$ cat src/rtl/send_arbiter.sv
`timescale 1ns/1ps
// send_arbiter: round-robin arbiter that grants whole packets onto one
// registered egress stream, tagging each beat with its source index.
// Beats that arrive without an SOP while no packet is open are dropped
// and counted.
module send_arbiter #(
    parameter int NPORTS = 4,
    parameter int DW     = 64,
    parameter int CHW    = 2,
    parameter int ERRW   = 16
) (
    input  logic                 clock,
    input  logic                 reset_n,
    input  logic [NPORTS*DW-1:0] in_data,
    input  logic [NPORTS-1:0]    in_valid,
    input  logic [NPORTS-1:0]    in_sop,
    input  logic [NPORTS-1:0]    in_eop,
    output logic [NPORTS-1:0]    in_ready,
    output logic [DW-1:0]        send_data,
    output logic                 send_valid,
    output logic                 send_sop,
    output logic                 send_eop,
    output logic [CHW-1:0]       send_channel,
    input  logic                 send_ready,
    output logic [ERRW-1:0]      err_count
);

    localparam logic [0:0] IDLE   = 1'b0;
    localparam logic [0:0] LOCKED = 1'b1;

    logic [0:0]     state_q, state_d;
    logic [CHW-1:0] grant_q, grant_d;
    logic [CHW-1:0] last_q, last_d;

    logic [DW-1:0]   data_q;
    logic            valid_q, sop_q, eop_q;
    logic [CHW-1:0]  chan_q;
    logic [ERRW-1:0] err_q;

    logic           adv;
    logic           cand_vld;
    logic [CHW-1:0] cand, idx;
    logic [CHW-1:0] sel;
    logic           rdy_any, accept, fwd, orphan;
    logic           sel_sop, sel_eop;
    logic [DW-1:0]  sel_data;

    // Output register may take a new beat when empty or being drained.
    assign adv = !valid_q || send_ready;

    // Rotating-priority search starting just after the last served port.
    // Walking from farthest to nearest lets the nearest requester win.
    always_comb begin
        cand_vld = 1'b0;
        cand     = last_q;
        idx      = last_q;
        for (int k = NPORTS; k >= 1; k--) begin
            idx = last_q + CHW'(k);
            if (in_valid[idx]) begin
                cand_vld = 1'b1;
                cand     = idx;
            end
        end
    end

    // Select the serviced port and decide what happens to its beat.
    always_comb begin
        sel      = (state_q == LOCKED) ? grant_q : cand;
        rdy_any  = reset_n && adv && ((state_q == LOCKED) || cand_vld);
        accept   = rdy_any && in_valid[sel];
        sel_sop  = in_sop[sel];
        sel_eop  = in_eop[sel];
        sel_data = in_data[sel*DW +: DW];
        fwd      = accept && ((state_q == LOCKED) || sel_sop);
        orphan   = accept && (state_q == IDLE) && !sel_sop;
        in_ready = rdy_any ? ({{(NPORTS-1){1'b0}}, 1'b1} << sel) : '0;
    end

    // Packet lock FSM; priority pointer moves only at packet or orphan end.
    always_comb begin
        state_d = state_q;
        grant_d = grant_q;
        last_d  = last_q;
        if (accept) begin
            if (state_q == IDLE) begin
                if (sel_sop && !sel_eop) begin
                    grant_d = cand;
                    state_d = LOCKED;
                end else begin
                    last_d = cand;
                end
            end else if (sel_eop) begin
                last_d  = grant_q;
                state_d = IDLE;
            end
        end
    end

    // Arbitration state registers.
    always_ff @(posedge clock or negedge reset_n) begin
        if (!reset_n) begin
            state_q <= IDLE;
            grant_q <= '0;
            last_q  <= CHW'(NPORTS - 1);
        end else begin
            state_q <= state_d;
            grant_q <= grant_d;
            last_q  <= last_d;
        end
    end

    // Egress register: loads a forwarded beat, empties on an idle advance.
    always_ff @(posedge clock or negedge reset_n) begin
        if (!reset_n) begin
            valid_q <= 1'b0;
            sop_q   <= 1'b0;
            eop_q   <= 1'b0;
            data_q  <= '0;
            chan_q  <= '0;
        end else if (adv) begin
            valid_q <= fwd;
            if (fwd) begin
                sop_q  <= sel_sop;
                eop_q  <= sel_eop;
                data_q <= sel_data;
                chan_q <= sel;
            end
        end
    end

    // Saturating count of dropped orphan beats.
    always_ff @(posedge clock or negedge reset_n) begin
        if (!reset_n)
            err_q <= '0;
        else if (orphan && (err_q != '1))
            err_q <= err_q + 1'b1;
    end

    assign send_data    = data_q;
    assign send_valid   = valid_q;
    assign send_sop     = sop_q;
    assign send_eop     = eop_q;
    assign send_channel = chan_q;
    assign err_count    = err_q;

endmodule

$ cat config.mk
export PLATFORM = asap7
export DESIGN_NAME = send_arbiter
export DESIGN_NICKNAME = d
export VERILOG_FILES = /design/src/rtl/send_arbiter.sv
export SDC_FILE = /design/constraint.sdc
export NUM_CORES = 1
export LEC_CHECK = 0
export ABC_AREA = 0
export ABC_CLOCK_PERIOD_IN_PS = 450
export BUFFER_PORTS_ARGS = -buffer_cell BUFx2_ASAP7_75t_R
export CELL_PAD_IN_SITES_DETAIL_PLACEMENT = 1
export CELL_PAD_IN_SITES_GLOBAL_PLACEMENT = 1
export CORE_MARGIN = 0.5
export CORE_UTILIZATION = 25
export CORNER = TC
export DETAILED_ROUTE_END_ITERATION = 6
export GPL_TIMING_DRIVEN = 1
export MAX_ROUTING_LAYER = M5
export PLACE_DENSITY = 0.56
export SYNTH_ARGS = -nofsm -noshare
export SYNTH_HDL_FRONTEND = slang
export SYNTH_SLANG_ARGS = --single-unit
$ cat constraint.sdc
# times in ps, capacitances in fF
create_clock -name clock -period 450 [get_ports clock]
set_input_delay 22.5 -clock clock [delete_from_list [all_inputs] [get_ports clock]]
set_output_delay 22.5 -clock clock [all_outputs]
set_load 0.5 [all_outputs]
$ cat asap7_excerpts/config.mk
# Excerpt of asap7/config.mk
# The design's config.mk overrides what is set with ?=.
export DONT_USE_CELLS          = *x1p*_ASAP7* *xp*_ASAP7*
export DONT_USE_CELLS          += SDF* ICG*
export MIN_ROUTING_LAYER       ?= M2
export MIN_CLK_ROUTING_LAYER   ?= M4
export MAX_ROUTING_LAYER       ?= M7
$ cat asap7_excerpts/tech.lef
# Excerpt of asap7/lef/asap7_tech_1x_201209.lef
LAYER M2
  TYPE ROUTING ;
  DIRECTION HORIZONTAL ;
  WIDTH 0.018 ;
  PITCH 0.045 0.036 ;
END M2
LAYER M3
  TYPE ROUTING ;
  DIRECTION VERTICAL ;
  PITCH 0.036 ;
  WIDTH 0.018 ;
END M3
LAYER M4
  TYPE ROUTING ;
  DIRECTION HORIZONTAL ;
  PITCH 0.048 ;
  WIDTH 0.024 ;
END M4
LAYER M5
  TYPE ROUTING ;
  DIRECTION VERTICAL ;
  PITCH 0.048 ;
  WIDTH 0.024 ;
END M5
LAYER M6
  TYPE ROUTING ;
  DIRECTION HORIZONTAL ;
  PITCH 0.064 ;
  WIDTH 0.032 ;
END M6
LAYER M7
  TYPE ROUTING ;
  DIRECTION VERTICAL ;
  PITCH 0.064 ;
  WIDTH 0.032 ;
  TYPE ROUTING ;
  DIRECTION VERTICAL ;
END M7
# Excerpt of asap7/lef/asap7sc7p5t_28_R_1x_220121a.lef
SITE asap7sc7p5t
  CLASS CORE ;
  SIZE 0.054 BY 0.270 ;
END asap7sc7p5t
$ cat asap7_excerpts/setRC.tcl
# Excerpt of asap7/setRC.tcl
# Resistance in kohm and capacitance in fF, per um of wire. Final timing uses extracted values instead.
set_layer_rc -layer M2 -resistance 4.62311E-02 -capacitance 1.84542E-01
set_layer_rc -layer M3 -resistance 3.63251E-02 -capacitance 1.53955E-01
set_layer_rc -layer M4 -resistance 2.03083E-02 -capacitance 1.89434E-01
set_layer_rc -layer M5 -resistance 1.93005E-02 -capacitance 1.71593E-01
set_layer_rc -layer M6 -resistance 1.18619E-02 -capacitance 1.76146E-01
set_layer_rc -layer M7 -resistance 1.25311E-02 -capacitance 1.47030E-01
set_wire_rc -signal -resistance 3.23151E-02 -capacitance 1.73323E-01
set_wire_rc -clock -resistance 5.13971E-02 -capacitance 1.44549E-01
$ cat asap7_excerpts/cells.lib
/* Excerpt of the cell library that the flow read, with its values unchanged. It holds, for a
   selection of cell families, the type with the most instances after synthesis. Some cells of the
   worst setup path after synthesis are included. Delay tables are given for some arcs of that path.
   Units and nominal conditions, the same in each file, are given once. Everything else is left out.
   */
/* asap7/lib/NLDM/asap7sc7p5t_INVBUF_RVT_TT_nldm_220122.lib.gz */
library (asap7sc7p5t_INVBUF_RVT_TT_nldm_211120) {
  delay_model : table_lookup;
  capacitive_load_unit (1,ff);
  leakage_power_unit : "1pW";
  time_unit : "1ps";
  voltage_unit : "1V";
  nom_temperature : 25;
  nom_voltage : 0.7;
  operating_conditions (PVT_0P7V_25C) {
    process : 1;
    temperature : 25;
    voltage : 0.7;
  }
  lu_table_template (delay_template_7x7_x1) {
    variable_1 : input_net_transition;
    variable_2 : total_output_net_capacitance;
  }
  cell (BUFx6f_ASAP7_75t_R) {
    area : 0.1458;
    pin (Y) {
      direction : output;
      function : "A";
      max_capacitance : 184.32;
      timing () {
        related_pin : "A";
        timing_sense : positive_unate;
        timing_type : combinational;
        cell_fall (delay_template_7x7_x1) {
          index_1 ("5, 10, 20, 40, 80, 160, 320");
          index_2 ("2.88, 5.76, 11.52, 23.04, 46.08, 92.16, 184.32");
          values ( \
            "15.8558, 18.1043, 21.8641, 28.5753, 41.4033, 66.7055, 117.228", \
            "17.6858, 19.9362, 23.7036, 30.4251, 43.2495, 68.5685, 119.083", \
            "21.2604, 23.4789, 27.2467, 33.9522, 46.7578, 72.028, 122.543", \
            "27.2737, 29.6023, 33.501, 40.2615, 53.0502, 78.4474, 128.971", \
            "35.5785, 38.1133, 42.1747, 49.1103, 61.9839, 87.2891, 137.748", \
            "46.8189, 49.6562, 54.0969, 61.3466, 74.2953, 99.6163, 150.213", \
            "62.2754, 65.5446, 70.569, 78.3292, 91.6669, 116.761, 167" \
          );
        }
      }
    }
    pin (A) {
      direction : input;
      capacitance : 1.20287;
    }
  }
  cell (INVx1_ASAP7_75t_R) {
    area : 0.04374;
    leakage_power () {
      value : 51.1588;
    }
    pin (Y) {
      direction : output;
      function : "!A";
      max_capacitance : 46.08;
    }
    pin (A) {
      direction : input;
      capacitance : 0.619928;
    }
  }
}
/* asap7/lib/NLDM/asap7sc7p5t_SEQ_RVT_TT_nldm_220123.lib */
library (asap7sc7p5t_SEQ_RVT_TT_nldm_220123) {
  cell (DFFASRHQNx1_ASAP7_75t_R) {
    area : 0.37908;
    leakage_power () {
      value : 288.555;
    }
    pin (QN) {
      direction : output;
      function : "IQN";
      max_capacitance : 46.08;
    }
    pin (CLK) {
      direction : input;
      capacitance : 0.462899;
    }
    pin (D) {
      direction : input;
      capacitance : 0.561679;
    }
    pin (RESETN) {
      direction : input;
      capacitance : 0.73979;
    }
    pin (SETN) {
      direction : input;
      capacitance : 1.07945;
    }
    ff (IQN,IQNN) {
      clear : "!SETN";
      clocked_on : "CLK";
      next_state : "!D";
      preset : "!RESETN";
    }
  }
}
/* asap7/lib/NLDM/asap7sc7p5t_SIMPLE_RVT_TT_nldm_211120.lib.gz */
library (asap7sc7p5t_SIMPLE_RVT_TT_nldm_211120) {
  lu_table_template (delay_template_7x7_x1) {
    variable_1 : input_net_transition;
    variable_2 : total_output_net_capacitance;
  }
  cell (AND3x1_ASAP7_75t_R) {
    area : 0.08748;
    leakage_power () {
      value : 100.76;
    }
    pin (Y) {
      direction : output;
      function : "(A * B * C)";
      max_capacitance : 46.08;
    }
    pin (A) {
      direction : input;
      capacitance : 0.589755;
    }
    pin (B) {
      direction : input;
      capacitance : 0.553015;
    }
    pin (C) {
      direction : input;
      capacitance : 0.55229;
    }
  }
  cell (NAND2x1_ASAP7_75t_R) {
    area : 0.08748;
    leakage_power () {
      value : 91.2355;
    }
    pin (Y) {
      direction : output;
      function : "(!A) + (!B)";
      max_capacitance : 46.08;
    }
    pin (A) {
      direction : input;
      capacitance : 0.990183;
    }
    pin (B) {
      direction : input;
      capacitance : 0.990331;
    }
  }
  cell (OR3x1_ASAP7_75t_R) {
    area : 0.08748;
    pin (Y) {
      direction : output;
      function : "(A) + (B) + (C)";
      max_capacitance : 46.08;
      timing () {
        related_pin : "B";
        timing_sense : positive_unate;
        timing_type : combinational;
        cell_rise (delay_template_7x7_x1) {
          index_1 ("5, 10, 20, 40, 80, 160, 320");
          index_2 ("0.72, 1.44, 2.88, 5.76, 11.52, 23.04, 46.08");
          values ( \
            "13.835, 16.9088, 22.7416, 34.1775, 56.9089, 102.297, 192.989", \
            "15.564, 18.6326, 24.4727, 35.9151, 58.6513, 104.04, 194.734", \
            "18.5964, 21.6863, 27.5411, 39.0138, 61.7936, 107.149, 197.887", \
            "22.7478, 25.8686, 31.7771, 43.2836, 66.0511, 111.463, 202.177", \
            "28.2969, 31.4438, 37.3344, 48.8049, 71.7245, 117.19, 207.858", \
            "35.3496, 38.7073, 44.6286, 56.1119, 78.9543, 124.601, 215.412", \
            "43.5154, 47.1063, 53.3978, 64.7669, 87.5583, 133.073, 224.447" \
          );
        }
      }
    }
    pin (A) {
      direction : input;
      capacitance : 0.591509;
    }
    pin (B) {
      direction : input;
      capacitance : 0.553062;
    }
    pin (C) {
      direction : input;
      capacitance : 0.553348;
    }
  }
}
* Word-level counts from Yosys, hierarchy flattened
Cells that the tools add are included.
** Storage, ports and cells
- Register bits :: 90
- Output and inout bits :: 89
- Logic and storage cells :: 70
** Operators by class
- Mux-type cells :: 29
- Magnitude comparators :: 5
- Add/sub/neg operators :: 4
- Shifts and indexed selects :: 2
- Bitwise logic cells :: 1
- Equality and inequality tests :: 3
- Reduce and logical (&&, ||, !) cells :: 17
** Operators by type and width (count)
- 256-bit by 9-bit variable part select with 64-bit output :: 1
- 16-bit by 1-bit adder with 16-bit output (second input constant) :: 1
- 16-bit inequality test (second input constant) :: 1
- 2-bit by 3-bit < comparator with 1-bit output (second input constant) :: 5
- 1-bit binary-select mux with 2-bit select :: 7
- 1-bit two-way mux :: 14
- 2-bit two-way mux :: 7
- 1-bit logical AND :: 8
- 3-bit AND reduction :: 2
- 2-bit adder (second input constant) :: 2
- 4-bit two-way mux :: 1
- 1-bit by 2-bit << shifter with 4-bit output (first input constant) :: 1
- 1-bit zero test :: 3
- 1-bit logical OR :: 3
- 2-bit by 1-bit adder with 2-bit output (second input constant) :: 1
- 2-bit by 1-bit inequality test with 1-bit output (second input constant) :: 1
- 2-bit inequality test (second input constant) :: 1
- 2-bit AND reduction :: 1
- 1-bit inverter :: 1

* Longest topological paths before layout
- Depth after elaboration :: 13
- Gate-level depth with buffers :: 11

* Worst setup path before layout
OpenSTA, ideal clock, no wires.
- Path kind :: reg-to-reg
- Start point :: register last_q[1]
- End point :: register chan_q[0] (netlist: send_channel[0])
- Path buffers :: 4
- Clock period less this slack :: 370.0 ps
- Arrival time :: 351.3 ps
- Setup slack :: 80.0 ps
- Stages on the path, launching flop included :: 12
- Data required time :: 431.3 ps
- Cell sequence :: DFFASRHQNx1 > BUFx6f > AND2x2 > AO21x1 > AOI221x1 > OR3x1 > AND4x1 > AO211x2 > BUFx12f > BUFx12f > BUFx12f > AO21x2
** Between the ends
- Cells in the longest elaborated chain, start to end :: 12
** Ends and longest elaborated chain
- from (decl) :: RTL line 33 : logic [CHW-1:0] last_q, last_d;
- from (signal assigned) :: RTL line 104 : last_q <= CHW'(NPORTS - 1);
- from (signal assigned) :: RTL line 108 : last_q <= last_d;
- 2-bit adder :: RTL line 58 : idx = last_q + CHW'(k);
- 1-bit binary-select mux with 2-bit select :: RTL line 59 : if (in_valid[idx]) begin
- 1-bit two-way mux (implied by the code) :: RTL line 59
- 2-bit two-way mux (3 in series) :: RTL line 59
- 2-bit two-way mux :: RTL line 68 : sel = (state_q == LOCKED) ? grant_q : cand;
- 1-bit binary-select mux with 2-bit select (on tied branches) :: RTL line 70, 71
- 1-bit two-way mux (on tied branches) :: RTL line 70, 71
- 1-bit logical AND / 1-bit logical OR (equally long branches) :: RTL line 70, 74
- 1-bit logical AND :: RTL line 74 : fwd = accept && ((state_q == LOCKED) || sel_sop);
- 2-bit AND reduction (no line)
- to (signal assigned) :: RTL line 126 : chan_q <= sel;
- to (decl) :: RTL line 37 : logic [CHW-1:0] chan_q;
Several ways; a longest one is shown, not always the timed one. The select of a mux whose other input is x is not followed.
A chain may end at the register's enable or synchronous reset.

* Final worst setup path
- Start point :: register last_q[1]
- End point :: register data_q[26] (netlist: send_data[26])
** Between the ends
- Cells in the longest elaborated chain, start to end :: 12
** Ends and longest elaborated chain
- branches (longest 12 deep; another with 2-bit adder)
- to (signal assigned) :: RTL line 125 : data_q <= sel_data;
- to (decl) :: RTL line 35 : logic [DW-1:0] data_q;
Parallel ways; which one is timed is not known. The select of a mux whose other input is x is not followed.

* Cells and area after synthesis, for the excerpt's cell types
** Cells by type
- INVx1 :: count 166, total area 7.261 um2
- DFFASRHQNx1 :: count 90, total area 34.117 um2
- AND3x1 :: count 80, total area 6.998 um2
- NAND2x1 :: count 74, total area 6.474 um2
- OR3x1 :: count 11, total area 0.962 um2
- BUFx6f :: count 5, total area 0.729 um2
- other types (28) :: count 428, total area 51.001 um2
- total :: count 854, total area 107.542 um2

* Slew, load and delay along the worst setup path after synthesis
OpenSTA, ideal clock, no wires.
** Start of the path
- Path kind :: reg-to-reg
- Launch clock arrival :: 0.0 ps
** Arc by arc
- DFFASRHQNx1 :: timing arc CLK to QN, transitions rise to fall, input transition 0.0 ps, load capacitance 1.20 fF, cell delay 54.5 ps, output arrival 54.5 ps
- BUFx6f :: timing arc A to Y, transitions fall to fall, input transition 25.6 ps, load capacitance 7.35 fF, cell delay 26.2 ps, output arrival 80.7 ps
- AND2x2 :: timing arc A to Y, transitions fall to fall, input transition 13.4 ps, load capacitance 0.57 fF, cell delay 21.1 ps, output arrival 101.8 ps
- AO21x1 :: timing arc B to Y, transitions fall to fall, input transition 7.2 ps, load capacitance 1.40 fF, cell delay 24.3 ps, output arrival 126.0 ps
- AOI221x1 :: timing arc B1 to Y, transitions fall to rise, input transition 14.3 ps, load capacitance 6.04 fF, cell delay 46.5 ps, output arrival 172.6 ps
- OR3x1 :: timing arc B to Y, transitions rise to rise, input transition 87.7 ps, load capacitance 1.12 fF, cell delay 30.7 ps, output arrival 203.3 ps
- AND4x1 :: timing arc C to Y, transitions rise to rise, input transition 14.6 ps, load capacitance 1.34 fF, cell delay 34.6 ps, output arrival 237.9 ps
- AO211x2 :: timing arc C to Y, transitions rise to rise, input transition 20.3 ps, load capacitance 2.34 fF, cell delay 28.7 ps, output arrival 266.6 ps
- BUFx12f :: timing arc A to Y, transitions rise to rise, input transition 17.1 ps, load capacitance 13.09 fF, cell delay 22.5 ps, output arrival 289.0 ps
- BUFx12f :: timing arc A to Y, transitions rise to rise, input transition 15.3 ps, load capacitance 16.54 fF, cell delay 23.2 ps, output arrival 312.2 ps
- BUFx12f :: timing arc A to Y, transitions rise to rise, input transition 18.1 ps, load capacitance 5.72 fF, cell delay 19.6 ps, output arrival 331.8 ps
- AO21x2 :: timing arc A2 to Y, transitions rise to rise, input transition 9.5 ps, load capacitance 0.56 fF, cell delay 19.5 ps, output arrival 351.3 ps
** At the end point
- Arrival time :: 351.3 ps
- Data required time :: 431.3 ps
- Setup slack :: 80.0 ps

==> metrics.txt <==
final WL 3541 um; Arrival @ worst endpoint 499 ps; DR WL/cell 2.348 um; FF-to-FF setup slack 15 ps; Die Area 472.6 sq um; fin worst setup slack 14.87 ps; DR WL M3 1503 um; reg2reg path depth 10; Syn. warnings 1; Slew Limit Fails 0; Yosys reg bits 90; proportion of layout cells with a drive suffix above 1 0.4720; # fillers 2678; Synth top area share 0.3172; CTS Root Cell BUFx4; f_max 2298 MHz; largest net degree at the start of global routing 81; Async SR Flop Fraction 1.000; Tot GR Track Use 0.1164; Post-CTS Setup Repair Bufs 0; Min Hold Slack 5.370 ps; Core Area 424.4 sq um; CP Max Fanout 13; DIE HEIGHT 21.74 um; worst r2r src last_q[1]$_DFFE_PN1P_; Final Skew 5.059 ps; total iterations of the first detailed-routing run 4; Startpoint Class register; synth cell count leaders INVx1 (166), DFFASRHQNx1 (90), AND3x1 (80); cell taking the most area after synthesis DFFASRHQNx1; worst-skew pair later-pin latency 70 ps; Max-slew headroom 0.4751; RSZ-0062 raised after global routing false; endpoints failing setup 0; dominant synthesized flop cell DFFASRHQNx1; IO Port Bufs 359; actual slew at the worst max-slew pin 168.0 ps; Final Critical Period 435.1 ps; CTS Sinks 90; final core occ 0.3434; mean post-synth cell area 0.1259 sq um; Die Wd 21.74 um; vias per std cell 6.631; Placement Setup Slack 17.81 ps; Hold Path Class input port to asynchronous set/reset pin; vias in the first global route 9746; Reg clk slew, reported paths 26 ps; first-pass GRT wire length 5352 um; power per cell area 14130 nW/um^2; TritonCTS clock tree done; DRC errors left 0; P_leak 101.5 nW; Placed Cells 1422; Mapped Cells 854; Fin. Hold Viols 0; CTS Buf Count 9; area grow syn2layout 35.52%; n_diodes 0; Synth cell types 34; Fin Setup TNS 0 ps; CP Class register to register; Vias 10000; Max clock buf depth 2; Register Area 34.12 sq um; maxcap violations 0; total gr overflow 0; GPL Wtd Cong 0.6083; DPL Wire Length 2713 um; Post-Syn Area 107.5 sq um; Non-Filler Instances 1508; Area contributors post-synth DFFASRHQNx1 (32%), AOI211x1 (10%), AOI21x1 (7.8%); R2R Path End send_data[26]$_DFFE_PN0P_; M2 wire length 1493 um; H-tree depth 3; Nets 1622; Peak VDD IR 4.002 mV; multi-input logic area 58.76 sq um; M4 Wirelength 307 um; Final period util 0.9670; row count 76; post-route ant nets 0; Crit path required time 514 ps; CP endpoint kind register; dominant cell by count in the synthesized netlist INVx1; DR iter-0 viols 199; IO Pins 360; starting density of the core 0.2534; register area share after synthesis 0.3172; status finished, final reports clean
[worst max-delay path, cell delays in order (launching register included)]
cell and delay [ps]:
DFFASRHQNx1 86, AND2x2 34, AO21x1 25, AOI221x1 38
BUFx3 35, OR3x1 20, AND4x1 36, AO211x2 54
BUFx3 46, AOI211x1 16, AO21x2 31
[cell families (layout without fill, tap and decap cells)]
| kind of cell | count (synthesis) | in the layout | share of synthesized area |
|---|---|---|---|
| compound gates | 301 | 301 | 0.3509 |
| buf+inv | 238 | 651 | 0.1363 |
| simple gates | 213 | 213 | 0.1788 |
| flops | 90 | 90 | 0.3172 |
| xor+xnor | 11 | 11 | 0.01640 |
| other cells | 1 | 90 | 0.0004067 |
[per-stage QoR]
stage	power (mW)	instance area, sq um
final	2.059	145.7
after global routing	2.165	145.7
after CTS	2.086	145.7
after detailed placement	1.922	138.9
after global placement	1.924	138.9
after floorplan	1.631	111.4
[metal layers]
layer  up-vias  share of wire  global-route usage
M7           -              0                   -
M6           0              0                   -
M5           0          0.067             0.03967
M4         229          0.087             0.02828
M3         590           0.42              0.1590
M2        5364           0.42              0.2161
M1        3817              -                   -
[registers in the layout, summed over array words and instances, names as in the netlist]
register,cells
send_data,64
err_count,16
grant_q,2
last_q,2
send_channel,2
send_eop,1
send_sop,1
send_valid,1
state_q,1
[area by class of cell]
type | count | area share
multi-input cells | 525 | 0.4032
inverters | 166 | 0.04982
tie cells | 90 | 0.02701
well taps | 152 | 0.03041
flip-flops and latches | 90 | 0.2341
repair buffers | 469 | 0.2439
clock inverters | 1 | 0.0005002
clock buffers | 15 | 0.01110
[cells in the final DEF (no fill, tap or decap), drive strengths merged, types with 2 or more instances in the layout]
cell type / netlist / routed
OA211: 65 / 65
NAND2: 75 / 75
NOR2: 12 / 12
AO221: 2 / 2
DFFASRHQN: 90 / 90
XNOR2: 11 / 11
TIEHI: 1 / 90
OR3: 11 / 11
INV: 166 / 167
AND4: 6 / 6
AND5: 5 / 5
AOI211: 64 / 64
OA21: 8 / 8
OAI21: 3 / 3
AND2: 13 / 13
AO211: 2 / 2
AND3: 80 / 80
AO21: 79 / 79
BUF: 72 / 484
AOI21: 72 / 72
OR5: 7 / 7
OR4: 2 / 2
AO22: 2 / 2
[power breakdown]
group	leakage [nW]	internal [mW]	switching [mW]	total (mW)
Clock	2.04	0.0642	0.0818	0.146
Sequential	15.4	0.377	0.0469	0.424
Combinational	84.0	0.671	0.818	1.49
[how the worst max path moves through the flow]
stage / cells after the start / start / endpoint / slack, ps
6_report: 10 / last_q[1]$_DFFE_PN1P_ / send_data[26]$_DFFE_PN0P_ / 15
5_1_grt: 10 / last_q[1]$_DFFE_PN1P_ / send_data[29]$_DFFE_PN0P_ / 0.1
3_5_place_dp: 10 / last_q[1]$_DFFE_PN1P_ / send_data[25]$_DFFE_PN0P_ / 18
2_1_floorplan: 11 / last_q[1]$_DFFE_PN1P_ / send_channel[0]$_DFFE_PN0P_ / 80
4_1_cts: 10 / last_q[1]$_DFFE_PN1P_ / send_data[25]$_DFFE_PN0P_ / 13
3_3_place_gp: 10 / last_q[1]$_DFFE_PN1P_ / send_data[29]$_DFFE_PN0P_ / 25
[timing repair]
action / in CTS / in global routing
endpoints found under the hold margin: 75 / 0
hold buffers: 70 / 0
resized for setup: 0 / 0
(Power assumes the default switching activity.)
